**src/rtl/spi_target_core.sv**
```systemverilog
// SPI target engine: oversamples nss/sck/mosi into clk_i, shifts 8/16/24/32-bit
// words in and out in any cpol/cpha mode, and exchanges words with the RX FIFO
// (push) and a first-word-fall-through TX FIFO (peek, then pop once committed).
module spi_target_core (
    input  logic        clk_i,
    input  logic        rst_n_i,
    input  logic        en_i,
    input  logic        cpol_i,
    input  logic        cpha_i,
    input  logic        lsb_i,
    input  logic [1:0]  dsize_i,
    input  logic        tx_valid_i,
    input  logic [31:0] tx_data_i,
    output logic        tx_ready_o,
    output logic        rx_valid_o,
    input  logic        rx_ready_i,
    output logic [31:0] rx_data_o,
    input  logic        spi_sck_i,
    input  logic        spi_nss_i,
    input  logic        spi_mosi_i,
    output logic        spi_miso_o,
    output logic        spi_miso_en_o,
    output logic        busy_o,
    output logic        tx_udf_o,
    output logic        rx_ovf_o,
    output logic        frm_err_o
);

    typedef enum logic {
        IDLE   = 1'b0,
        ACTIVE = 1'b1
    } state_t;

    state_t state_q, state_d;

    // Synchroniser chains; index 0 is the first stage, index 2 the edge-detect copy.
    logic [2:0] sck_sync;
    logic [2:0] nss_sync;
    logic [1:0] mosi_sync;

    logic sck_rise, sck_fall, nss_fall, nss_rise, mosi_s;

    // Configuration latched at frame start.
    logic       cfg_cpol;
    logic       cfg_cpha;
    logic       cfg_lsb;
    logic [1:0] cfg_dsize;

    // Shift engine state.
    logic [31:0] tx_sr;
    logic [31:0] rx_sr;
    logic [4:0]  tx_cnt;
    logic [4:0]  rx_cnt;
    logic        tx_have;

    // Decoded events.
    logic        frame_start, frame_end;
    logic        lead_edge, trail_edge;
    logic        sample_edge, drive_edge;
    logic [4:0]  last_idx;
    logic [4:0]  shamt;
    logic [31:0] rx_next;
    logic [31:0] rx_word;

    // Left-align an MSB-first word so its top bit sits at bit 31; LSB-first words stay put.
    function automatic logic [31:0] tx_align(input logic [31:0] word,
                                             input logic        lsb,
                                             input logic [1:0]  dsz);
        logic [4:0] sh;
        sh = {~dsz, 3'b000};
        return lsb ? word : (word << sh);
    endfunction

    // Pin synchronisers and edge-detect registers.
    always_ff @(posedge clk_i or negedge rst_n_i) begin
        if (!rst_n_i) begin
            sck_sync  <= 3'b000;
            nss_sync  <= 3'b111;
            mosi_sync <= 2'b00;
        end else begin
            sck_sync  <= {sck_sync[1:0], spi_sck_i};
            nss_sync  <= {nss_sync[1:0], spi_nss_i};
            mosi_sync <= {mosi_sync[0], spi_mosi_i};
        end
    end

    assign sck_rise = sck_sync[1] & ~sck_sync[2];
    assign sck_fall = ~sck_sync[1] & sck_sync[2];
    assign nss_fall = ~nss_sync[1] & nss_sync[2];
    assign nss_rise = nss_sync[1] & ~nss_sync[2];
    assign mosi_s   = mosi_sync[1];

    // FSM state register.
    always_ff @(posedge clk_i or negedge rst_n_i) begin
        if (!rst_n_i) begin
            state_q <= IDLE;
        end else begin
            state_q <= state_d;
        end
    end

    // Next-state logic and frame start/end strobes.
    always_comb begin
        state_d     = state_q;
        frame_start = 1'b0;
        frame_end   = 1'b0;
        case (state_q)
            IDLE: begin
                if (en_i && nss_fall) begin
                    state_d     = ACTIVE;
                    frame_start = 1'b1;
                end
            end
            ACTIVE: begin
                if (nss_rise || !en_i) begin
                    state_d   = IDLE;
                    frame_end = 1'b1;
                end
            end
            default: state_d = IDLE;
        endcase
    end

    // Classify sck edges with the latched mode; a frame end on the same cycle suppresses them.
    always_comb begin
        lead_edge   = cfg_cpol ? sck_fall : sck_rise;
        trail_edge  = cfg_cpol ? sck_rise : sck_fall;
        sample_edge = 1'b0;
        drive_edge  = 1'b0;
        if (state_q == ACTIVE && !frame_end) begin
            sample_edge = cfg_cpha ? trail_edge : lead_edge;
            drive_edge  = cfg_cpha ? lead_edge  : trail_edge;
        end
    end

    // Word-size helpers and the post-shift receive word.
    always_comb begin
        last_idx = {cfg_dsize, 3'b111};
        shamt    = {~cfg_dsize, 3'b000};
        rx_next  = cfg_lsb ? {mosi_s, rx_sr[31:1]} : {rx_sr[30:0], mosi_s};
        rx_word  = cfg_lsb ? (rx_next >> shamt) : (rx_next & ({32{1'b1}} >> shamt));
    end

    // Shift engine: config latch, TX load/shift, RX sampling, FIFO handshakes and status pulses.
    always_ff @(posedge clk_i or negedge rst_n_i) begin
        if (!rst_n_i) begin
            cfg_cpol   <= 1'b0;
            cfg_cpha   <= 1'b0;
            cfg_lsb    <= 1'b0;
            cfg_dsize  <= 2'd0;
            tx_sr      <= '0;
            rx_sr      <= '0;
            tx_cnt     <= '0;
            rx_cnt     <= '0;
            tx_have    <= 1'b0;
            rx_data_o  <= '0;
            tx_ready_o <= 1'b0;
            rx_valid_o <= 1'b0;
            tx_udf_o   <= 1'b0;
            rx_ovf_o   <= 1'b0;
            frm_err_o  <= 1'b0;
        end else begin
            tx_ready_o <= 1'b0;
            rx_valid_o <= 1'b0;
            tx_udf_o   <= 1'b0;
            rx_ovf_o   <= 1'b0;
            frm_err_o  <= 1'b0;

            if (frame_start) begin
                cfg_cpol  <= cpol_i;
                cfg_cpha  <= cpha_i;
                cfg_lsb   <= lsb_i;
                cfg_dsize <= dsize_i;
                rx_sr     <= '0;
                rx_cnt    <= '0;
                // cpha=0 drives bit 0 straight away, so the first load uses the live config.
                if (!cpha_i) begin
                    tx_sr   <= tx_align(tx_valid_i ? tx_data_i : '0, lsb_i, dsize_i);
                    tx_have <= tx_valid_i;
                    tx_cnt  <= 5'd1;
                end else begin
                    tx_have <= 1'b0;
                    tx_cnt  <= '0;
                end
            end else if (frame_end) begin
                frm_err_o <= (rx_cnt != '0);
                tx_cnt    <= '0;
                rx_cnt    <= '0;
                tx_have   <= 1'b0;
            end else begin
                if (drive_edge) begin
                    if (tx_cnt == '0) begin
                        tx_sr   <= tx_align(tx_valid_i ? tx_data_i : '0, cfg_lsb, cfg_dsize);
                        tx_have <= tx_valid_i;
                    end else begin
                        tx_sr <= cfg_lsb ? (tx_sr >> 1) : (tx_sr << 1);
                    end
                    tx_cnt <= (tx_cnt == last_idx) ? '0 : tx_cnt + 5'd1;
                end

                if (sample_edge) begin
                    rx_sr <= rx_next;
                    // The peeked TX word is popped only once its first bit has been exchanged.
                    if (rx_cnt == '0) begin
                        tx_ready_o <= tx_have;
                        tx_udf_o   <= ~tx_have;
                    end
                    if (rx_cnt == last_idx) begin
                        rx_data_o  <= rx_word;
                        rx_cnt     <= '0;
                        rx_valid_o <= rx_ready_i;
                        rx_ovf_o   <= ~rx_ready_i;
                    end else begin
                        rx_cnt <= rx_cnt + 5'd1;
                    end
                end
            end
        end
    end

    assign busy_o        = (state_q == ACTIVE);
    assign spi_miso_en_o = (state_q == ACTIVE);
    assign spi_miso_o    = (state_q == ACTIVE) & (cfg_lsb ? tx_sr[0] : tx_sr[31]);

endmodule

```
**config.mk**
```make
export PLATFORM = asap7
export DESIGN_NAME = spi_target_core
export DESIGN_NICKNAME = d
export VERILOG_FILES = /design/src/rtl/spi_target_core.sv
export SDC_FILE = /design/constraint.sdc
export NUM_CORES = 1
export LEC_CHECK = 0
export BUFFER_PORTS_ARGS = -buffer_cell BUFx2_ASAP7_75t_R
export CORE_ASPECT_RATIO = 1.4
export CORE_MARGIN = 2
export CORE_UTILIZATION = 30
export CORNER = TC
export DETAILED_ROUTE_END_ITERATION = 7
export GPL_TIMING_DRIVEN = 1
export PLACE_DENSITY = 0.57
export SYNTH_ARGS = -nofsm -noshare
export SYNTH_HDL_FRONTEND = slang
export SYNTH_SLANG_ARGS = --single-unit
```
**constraint.sdc**
```tcl
# times in ps, capacitances in fF
create_clock -name clk_i -period 265 [get_ports clk_i]
set_clock_uncertainty 10 [all_clocks]
set_input_delay 0 -clock clk_i [delete_from_list [all_inputs] [get_ports clk_i]]
set_output_delay 0 -clock clk_i [all_outputs]
set_load 2 [all_outputs]
```
==> metrics.txt, run 1 <==
dpl hpwl=2.95 mm; Port Buf Inserts=84; Netlist cell types=39; initial DRC count=320; max-cap violations=0; fin worst setup slack=-32.1 ps; DRC violations left=0; crit path launch=cfg_cpol; Sink Count=126; Reg area=47.8 um^2; vias per cell=7.36; post-synthesis instance total=1049; fill count=2246; r2r startpoint=cfg_cpol; io pins=85; Reg2Reg Depth=8; CP Capture Type=register; Max Buffers Root-to-Sink=2; fin area=179 um^2; post-synth top area share=0.352; Syn. warnings=1; final core utilization=0.403; Mapped Area=136 um^2; sequential share of the synthesized area=0.352; Crit Path Max Fanout=11; VDD IR max=6.01 mV; Die ar.=640 um^2; # rows=92; largest family of logic cells by synthesized area=compound AO/OA/AOI/OAI gates; Slew @ Worst Pin=183 ps; wl on M2=1.37 mm; Final GP Congestion=0.572; M3 Routed Length=2.27 mm; vias in the first global route=11003; DRT antenna net count=0; Initial Utilization=0.305; Via Count=12057; Synth async-reset ratio=1.00; RSZ-0062 raised after global routing=yes; WL/cell=2.48 um; Skew-Pair Late Insertion Delay=80 ps; 1st-pass router iterations=4; flop-to-flop setup slack=-32 ps; clk root buf=BUFx8; Routed WL=4.07 mm; first-pass GRT wire length=6.17 mm; Crit Reg-Reg Endpoint=tx_sr[22]; P_leak=0.163 uW; startpoint types=register; Max-Slew Margin vs Limit=0.427; pre-CTS setup slack=-32.1 ps; Area after DPL=160 um^2; Antenna Cells=0; Synth top cells by count=AO21x1, DFFASRHQNx1, OA21x2, INVx1, AND2x2; crit path time final=297 ps; synthesized-area fraction occupied by and/or/nand/nor cells=0.180; M4 wire length=346 um; complex-gate fraction of the synthesized area=0.372; total number of H-tree levels=4; die width=22.0 um; final hold vios=0; Final #Nets=1490; top post-synthesis cells by area=DFFASRHQNx1, AO21x1, OA21x2, AND2x2, OAI21x1; area of the multi-input gates=76.5 um^2; post-synthesis adder-cell area fraction=0; gr usage total=0.0754; CTS tree=done; Crit path required time=311 ps; syn_area_per_cell=0.129 um^2; Peak Freq=3.37 GHz; Die H=29.2 um; area leader, netlist=DFFASRHQNx1; WS Path Type=reg2reg; # setup viols final=109; largest net degree at the start of global routing=48; total CTS buffers=17; top_reg_cell synth=DFFASRHQNx1; post-synthesis xor/xnor area fraction=0.00828; Clock transition at path regs=13 ps; violated checks=setup timing; Layout area overhead=32.0%; core area=444 um^2; Final period util=1.12; status=finished with violations; Max Slew Vio Count=0; Pwr Density=13900 nW/um^2; Hold Crit Class=in2async; most common cell in the synthesized netlist=AO21x1; gr ovfl total=0; crit path DAT=343 ps; share of layout cells above drive strength 1=0.462; Synth Register Bits=126
## flip-flops by register name, indices dropped and copies added, names as in the netlist, 2 cells and up
signal / flops
cfg_dsize: 2
mosi_sync: 2
nss_sync: 3
rx_cnt: 5
rx_data_o: 32
rx_sr: 32
sck_sync: 3
tx_cnt: 5
tx_sr: 32
## report_power, final
part           leakage, uW  total [uW]  switching [uW]  internal, uW
logic                0.130        1060             493           565
registers           0.0214         631            76.8           554
clock network       0.0108         797             261           537
## worst max-delay path, stage by stage (launching register included)
cell         delay [ps]
DFFASRHQNx1          70
XOR2x2               37
AND3x4               29
OAI21x1              14
BUFx6f               27
NAND2x2              20
BUFx6f               28
BUFx3                22
AOI21x1              11
## per-layer routing
| metal | GRT usage | vias up | part of all wire |
|---|---|---|---|
| M6 | 0 | 0 | 0 |
| M5 | 0.0154 | 0 | 0.021 |
| M3 | 0.174 | 682 | 0.56 |
| M4 | 0.0213 | 83 | 0.085 |
| M2 | 0.151 | 6841 | 0.34 |
| M1 | - | 4451 | - |
| M7 | 0 | - | 0 |
## timing repair
item | in CTS | in global routing
cloned | 12 | 3
pin swaps | 9 | 9
hold buffers | 98 | 0
setup buffers | 9 | 3
gates resized for setup | 46 | 8
endpoints found under the hold margin | 176 | 0
setup endpoints to repair | 111 | 112
## worst max-delay path by stage
stage | cells after the start | to | slack (ps)
floorplan | 8 | rx_sr[19] | -31
global route | 7 | rx_valid_o | -40
finish | 8 | tx_sr[22] | -32
detailed placement | 6 | rx_data_o[24] | -32
CTS | 7 | rx_valid_o | -29
global placement | 6 | rx_data_o[24] | -30
## layout make-up
cell class / instances / share of cell area
Timing Repair Buffer: 350 / 0.182
Tie cell: 126 / 0.0308
Inverter: 94 / 0.0236
Clock buffer: 26 / 0.0380
Multi-Input combinational cell: 730 / 0.427
Tap cell: 184 / 0.0300
Clock inverter: 3 / 0.00138
Sequential cell: 126 / 0.267
## stage by stage
stage,hold slack (ps),power [uW],TNS [ps],instances
floorplan,-36.7,1410,-2412,1174
global placement,-4.37,1630,-2149,1487
detailed placement,-4.38,1630,-2359,1487
CTS,0.276,2480,-2361,1634
global route,2.10,2560,-3414,1639
finish,0.867,2490,-2565,1639
## logic make-up (layout without fill, tap and decap cells)
kind of cell | Yosys count | in the layout
flops | 126 | 126
compound gates | 450 | 451
buf+inv | 193 | 473
other cells | 1 | 126
xor+xnor | 7 | 7
simple gates | 272 | 272
## cells in the final DEF, fill, tap and decap left out, types with 5 or more instances in the layout
cell and count:
BUFx3 98, INVx1 89, NAND2x1 20, AO32x1 30
BUFx2 188, OAI21x1 63, OA21x2 106, AO222x2 12
AOI21x1 19, NOR2x1 25, OAI22x1 7, BUFx12f 7
AND3x1 30, AND2x2 87, AOI211x1 5, BUFx6f 57
OR2x2 18, BUFx10 5, OA22x2 7, AO221x1 29
TIEHIx1 126, OA211x2 30, BUFx16f 16, OR3x1 52
AND4x1 9, AO21x1 129, OR4x1 15, DFFASRHQNx1 126
Power figures use the tool's default switching activity.
==> run 2, diff against run 1 <==
- ABC_AREA: default -> 1
==> run 2 against run 1 <==
The flow still finishes with violations (setup timing). Register-to-register slack better by 15 ps. Combinational power rose by 47%. Wire length rose by 7.9%. Worst hold slack improved by 2.5 ps. Power up 21%. First-iteration DRC count shrank 51%.
==> metrics.txt, run 2 <==
Die ar.=732 um^2; Cell Chain, Critical Path=BUFx6f -> OAI21x1 -> BUFx6f -> BUFx6f -> NAND3x2 -> AOI21x1 -> BUFx6f -> BUFx6f -> AOI21x1 -> AOI21x1; Initial Utilization=0.303; Final period util=1.06; Via Count=13078; DRC violations left=0; Clock transition at path regs=12 ps; first-pass GRT wire length=6.78 mm; initial DRC count=157; Layout area overhead=35.3%; Syn. warnings=1; total CTS buffers=17; r2r startpoint=sck_sync[1]; vias per cell=6.52; Routed WL=4.39 mm; Synth Register Bits=126; commonest non-fill, non-tap cell in the layout=NAND2x1; fin area=215 um^2; Port Buf Inserts=84; vias in the first global route=12405; Slew @ Worst Pin=228 ps; Min-Delay Path Depth=6; # setup viols final=111; 1st-pass router iterations=4; Area after DPL=189 um^2; top post-synthesis cells by area=DFFASRHQNx1, OAI21x1, NAND2x1, AOI21x1, NOR2x1; Skew-Pair Late Insertion Delay=79 ps; RSZ-0062 raised after global routing=yes; clk root buf=BUFx8; Antenna Cells=0; Crit Path Max Fanout=12; Peak Freq=3.55 GHz; gr usage total=0.0728; Mapped Area=159 um^2; most common cell in the synthesized netlist=NAND2x1; Hold Crit Class=in2reg; CP max stage delay=59 ps; Die H=31.2 um; fin worst setup slack=-17.0 ps; total number of H-tree levels=4; area leader, netlist=DFFASRHQNx1; CP bufs+invs=5; P_leak=0.192 uW; CTS tree=done; top_reg_cell synth=DFFASRHQNx1; Final GP Congestion=0.568; Netlist cell types=32; Crit path required time=312 ps; DRT antenna net count=0; pre-CTS setup slack=-19.9 ps; CP max-delay cell=DFFASRHQNx1; post-synth top area share=0.301; Synth top cells by count=NAND2x1, OAI21x1, AOI21x1, INVx1, DFFASRHQNx1; io pins=85; status=finished with violations; Reg2Reg Depth=10; crit path time final=282 ps; Critical Path Stages=10; share of layout cells above drive strength 1=0.341; Final #Nets=1839; flop-to-flop setup slack=-17 ps; syn_area_per_cell=0.122 um^2; Crit Reg-Reg Endpoint=rx_data_o[0]; Synth async-reset ratio=1.00; dpl hpwl=3.36 mm; Max Slew Vio Count=0; VDD IR max=7.16 mV; most used cell, CP=BUFx6f; Pwr Density=14000 nW/um^2; sequential share of the synthesized area=0.301; violated checks=setup timing; critical path's top delay family=buffers and inverters; crit path DAT=329 ps; WS Path Type=reg2reg; Max-Slew Margin vs Limit=0.288; Final TNS setup=-1167 ps; Max Buffers Root-to-Sink=2; gr ovfl total=0; post-synthesis instance total=1299; core area=523 um^2; largest net degree at the start of global routing=41; max-cap violations=0; WL/cell=2.19 um; WHS Endpoint=tx_sr[6]; die width=23.4 um; final hold vios=0; most frequent cells in the layout=NAND2x1, BUFx2, OAI21x1, BUFx3, AOI21x1; CP Capture Type=register; Hold Crit Start=tx_data_i[6]; startpoint types=register; biggest regs=rx_data_o x32, rx_sr x32, tx_sr x32; # rows=100; Sink Count=126
-- run 2: cell families (layout without fill, tap and decap cells) --
family          Yosys count  in the layout  synth area share
xor+xnor                  9              9           0.00909
simple gates            476            476             0.287
compound gates          442            443             0.309
other cells               1            126          0.000276
flops                   126            126             0.301
buf+inv                 245            626            0.0932
-- run 2: cell type report --
type | count | area (um^2)
fillers | 2672 | 309
tie cells | 126 | 5.51
inverters | 157 | 7.35
well taps | 200 | 5.83
clock inverters | 3 | 0.219
clock buffers | 28 | 6.87
multi-input cells | 928 | 98.9
repair buffers | 438 | 42.3
flip-flops and latches | 126 | 47.8
-- run 2: routing by layer --
metal	wire, um	global-route usage
M7	0	0
M6	0	0
M5	121	0.0182
M4	250	0.0138
M3	2540	0.175
M2	1490	0.141
-- run 2: worst max-delay path by stage --
stage / start / endpoint / slack [ps]
after floorplan: sck_sync[2] / tx_sr[10] / -25
after global placement: cfg_cpol / tx_sr[29] / -17
after detailed placement: cfg_cpol / tx_sr[29] / -20
after CTS: cfg_cpol / rx_sr[5] / -13
after global routing: cfg_cpol / rx_data_o[29] / -25
final: sck_sync[1] / rx_data_o[0] / -17
-- run 2: worst reg2reg max path, stage delays in order, from the launching register on --
cell and delay, ps:
DFFASRHQNx1 59, BUFx6f 26, OAI21x1 18, BUFx6f 21
BUFx6f 16, NAND3x2 9, AOI21x1 14, BUFx6f 26
BUFx6f 32, AOI21x1 14, AOI21x1 16
-- run 2: through the flow --
stage / std cells / power [uW] / utilization / hold slack (ps)
2_1_floorplan: 1424 / 1740 / - / -36.7
6_report: 2006 / 3000 / 0.410 / 3.37
4_1_cts: 1988 / 2960 / 0.403 / 0.246
5_1_grt: 2006 / 3100 / 0.410 / 1.24
3_3_place_gp: 1814 / 2060 / 0.361 / -4.27
3_5_place_dp: 1814 / 2060 / 0.361 / -4.42
-- run 2: where the power goes --
group	leakage [uW]	switching (uW)	internal (uW)
clock network	0.0108	266	538
logic	0.161	857	701
registers	0.0199	78.2	557
-- run 2: repair_timing --
action	in CTS	in global routing
hold buffers	116	0
endpoints found under the hold margin	162	0
cloned	7	6
pin swaps	33	25
resized for setup	63	48
setup buffers	20	12
setup endpoints to repair	107	112
==> run 3, diff against run 2 <==
- MAX_ROUTING_LAYER: default -> M5
- RECOVER_POWER: default -> 50
==> run 3 against run 2 <==
The run ends with hold timing, setup timing unresolved. First-iteration DRC count is 17% higher. Design area is 0.38% higher. Sequential cell count is the same. Non-clock buffer count is 11 higher. Wire length down 1.2%. Critical path depth decreased by 2. Clock power increased by 2.7%. Power is 0.87% higher. Core utilization increased by 0.16 points. Register-to-register slack worse by 12 ps.
==> metrics.txt, run 3 (synthesis gave the netlist of run 2 again) <==
status=finished with violations; violated checks=hold timing, setup timing; Critical Path Stages=8; CP bufs+invs=2; Antenna Cells=0; DRT antenna net count=0; M3 Routed Length=2.47 mm; M4 wire length=234 um; critical path's top delay family=compound AO/OA/AOI/OAI gates; Routed WL=4.34 mm; non-filler cells in the finished layout=2018; Hold Crit Class=in2async; # setup viols final=108; WS Path Type=reg2reg; Crit Reg-Reg Endpoint=rx_data_o[4]; max-cap violations=0; initial DRC count=183; # rows=100; Die ar.=732 um^2; most frequent cells in the layout=NAND2x1, BUFx2, OAI21x1, BUFx3, AOI21x1; first-pass GRT wire length=6.66 mm; CP max stage delay=60 ps; PnR Total Power=3020 uW; Cells after DPL=1814; CP Capture Type=register; fin area=216 um^2; Via Count=12864; crit path time final=294 ps; startpoint types=register; largest net degree at the start of global routing=50; crit path launch=cfg_lsb; commonest non-fill, non-tap cell in the layout=NAND2x1; Crit Path Max Fanout=35; total CTS buffers=17; Slew @ Worst Pin=234 ps; most used cell, CP=AOI21x1; Worst Setup EP=rx_data_o[4]; Skew-Pair Late Insertion Delay=87 ps; Final #Nets=1850; Port Buf Inserts=84; die width=23.4 um; CTS tree=done; biggest regs=rx_data_o x32, rx_sr x32, tx_sr x32; fin worst setup slack=-29.5 ps; 1st-pass router iterations=4; VDD IR max=7.01 mV; vias in the first global route=12261; Sink Count=126; total number of H-tree levels=4; Area after DPL=189 um^2; flop-to-flop setup slack=-29 ps; Pwr Density=14000 nW/um^2; Cell Chain, Critical Path=BUFx3 -> BUFx16f -> AND2x4 -> AOI21x1 -> NAND2x1 -> AOI21x1 -> AOI21x1 -> OAI21x1; DRC violations left=0; dpl hpwl=3.36 mm; core area=523 um^2; clk root buf=BUFx8; Peak Freq=3.40 GHz; Fin Hold WS=-3.20 ps; Crit path required time=316 ps; share of layout cells above drive strength 1=0.344; Initial Utilization=0.303; io pins=85; RSZ-0062 raised after global routing=yes; Clock transition at path regs=12 ps; final hold vios=3; Die H=31.2 um; Final TNS setup=-1069 ps; Final period util=1.11; gr ovfl total=0; Max Buffers Root-to-Sink=2; crit path DAT=346 ps; Max-Slew Margin vs Limit=0.269; WL/cell=2.15 um; vias per cell=6.37; P_leak=0.193 uW; Layout area overhead=35.8%; Reg2Reg Depth=8; CP max-delay cell=DFFASRHQNx1; r2r startpoint=cfg_lsb; Max Slew Vio Count=0; wl on M2=1.49 mm; top layer in use=M5; Final GP Congestion=0.640; gr usage total=0.0937
-- run 3: cell types whose count changed in the layout (fill, tap and decap cells not counted), sizes merged --
cell  delta
BUF      +9
INV      +3
-- run 3: final cells by class --
type,count,area [um^2]
timing repair buffer,449,43.0
inverter,157,7.36
clock buffer,26,6.79
tie,126,5.51
fill,2609,308
tap,200,5.83
clock inverter,6,0.525
sequential,126,47.8
multi-input combinational,928,98.8
-- run 3: what timing repair did --
action | 4_1_cts | 5_1_grt
endpoints found under the hold margin | 172 | 0
resized for setup | 69 | 29
gates cloned | 5 | 4
pin swaps | 18 | 22
endpoints found under the setup margin | 110 | 112
setup buffers | 17 | 21
hold buffers | 125 | 0
-- run 3: how the worst min path moves through the flow --
stage,endpoint,slack [ps],depth (start not counted)
after detailed placement,nss_sync[0],-4,1
after global placement,nss_sync[0],-4,1
after floorplan,nss_sync[0],-37,0
after global routing,rx_data_o[16],3,5
after CTS,tx_sr[13],0.05,7
final,rx_data_o[16],-3,5
-- run 3: metal layers --
layer	track usage	vias up
M7	-	-
M6	-	0
M5	0.0211	0
M4	0.0148	89
M3	0.171	480
M2	0.138	7212
M1	-	5083
-- run 3: power breakdown --
group / total (uW) / internal [uW] / switching [uW]
logic: 1560 / 707 / 858
clock network: 825 / 544 / 281
registers: 633 / 557 / 76.1
-- run 3: through the flow --
stage          utilization  setup slack [ps]  hold slack [ps]
6_report             0.412             -29.5            -3.20
5_1_grt              0.412             -30.7             2.67
4_1_cts              0.405             -15.0           0.0492
3_5_place_dp         0.361             -19.7            -4.25
3_3_place_gp         0.361             -17.2            -4.26
2_1_floorplan            -             -25.5            -36.7
-- run 3: tightest hold or removal path, delay by kind of cell --
family,cells,cell delay [ps]
buffers and inverters,5,133
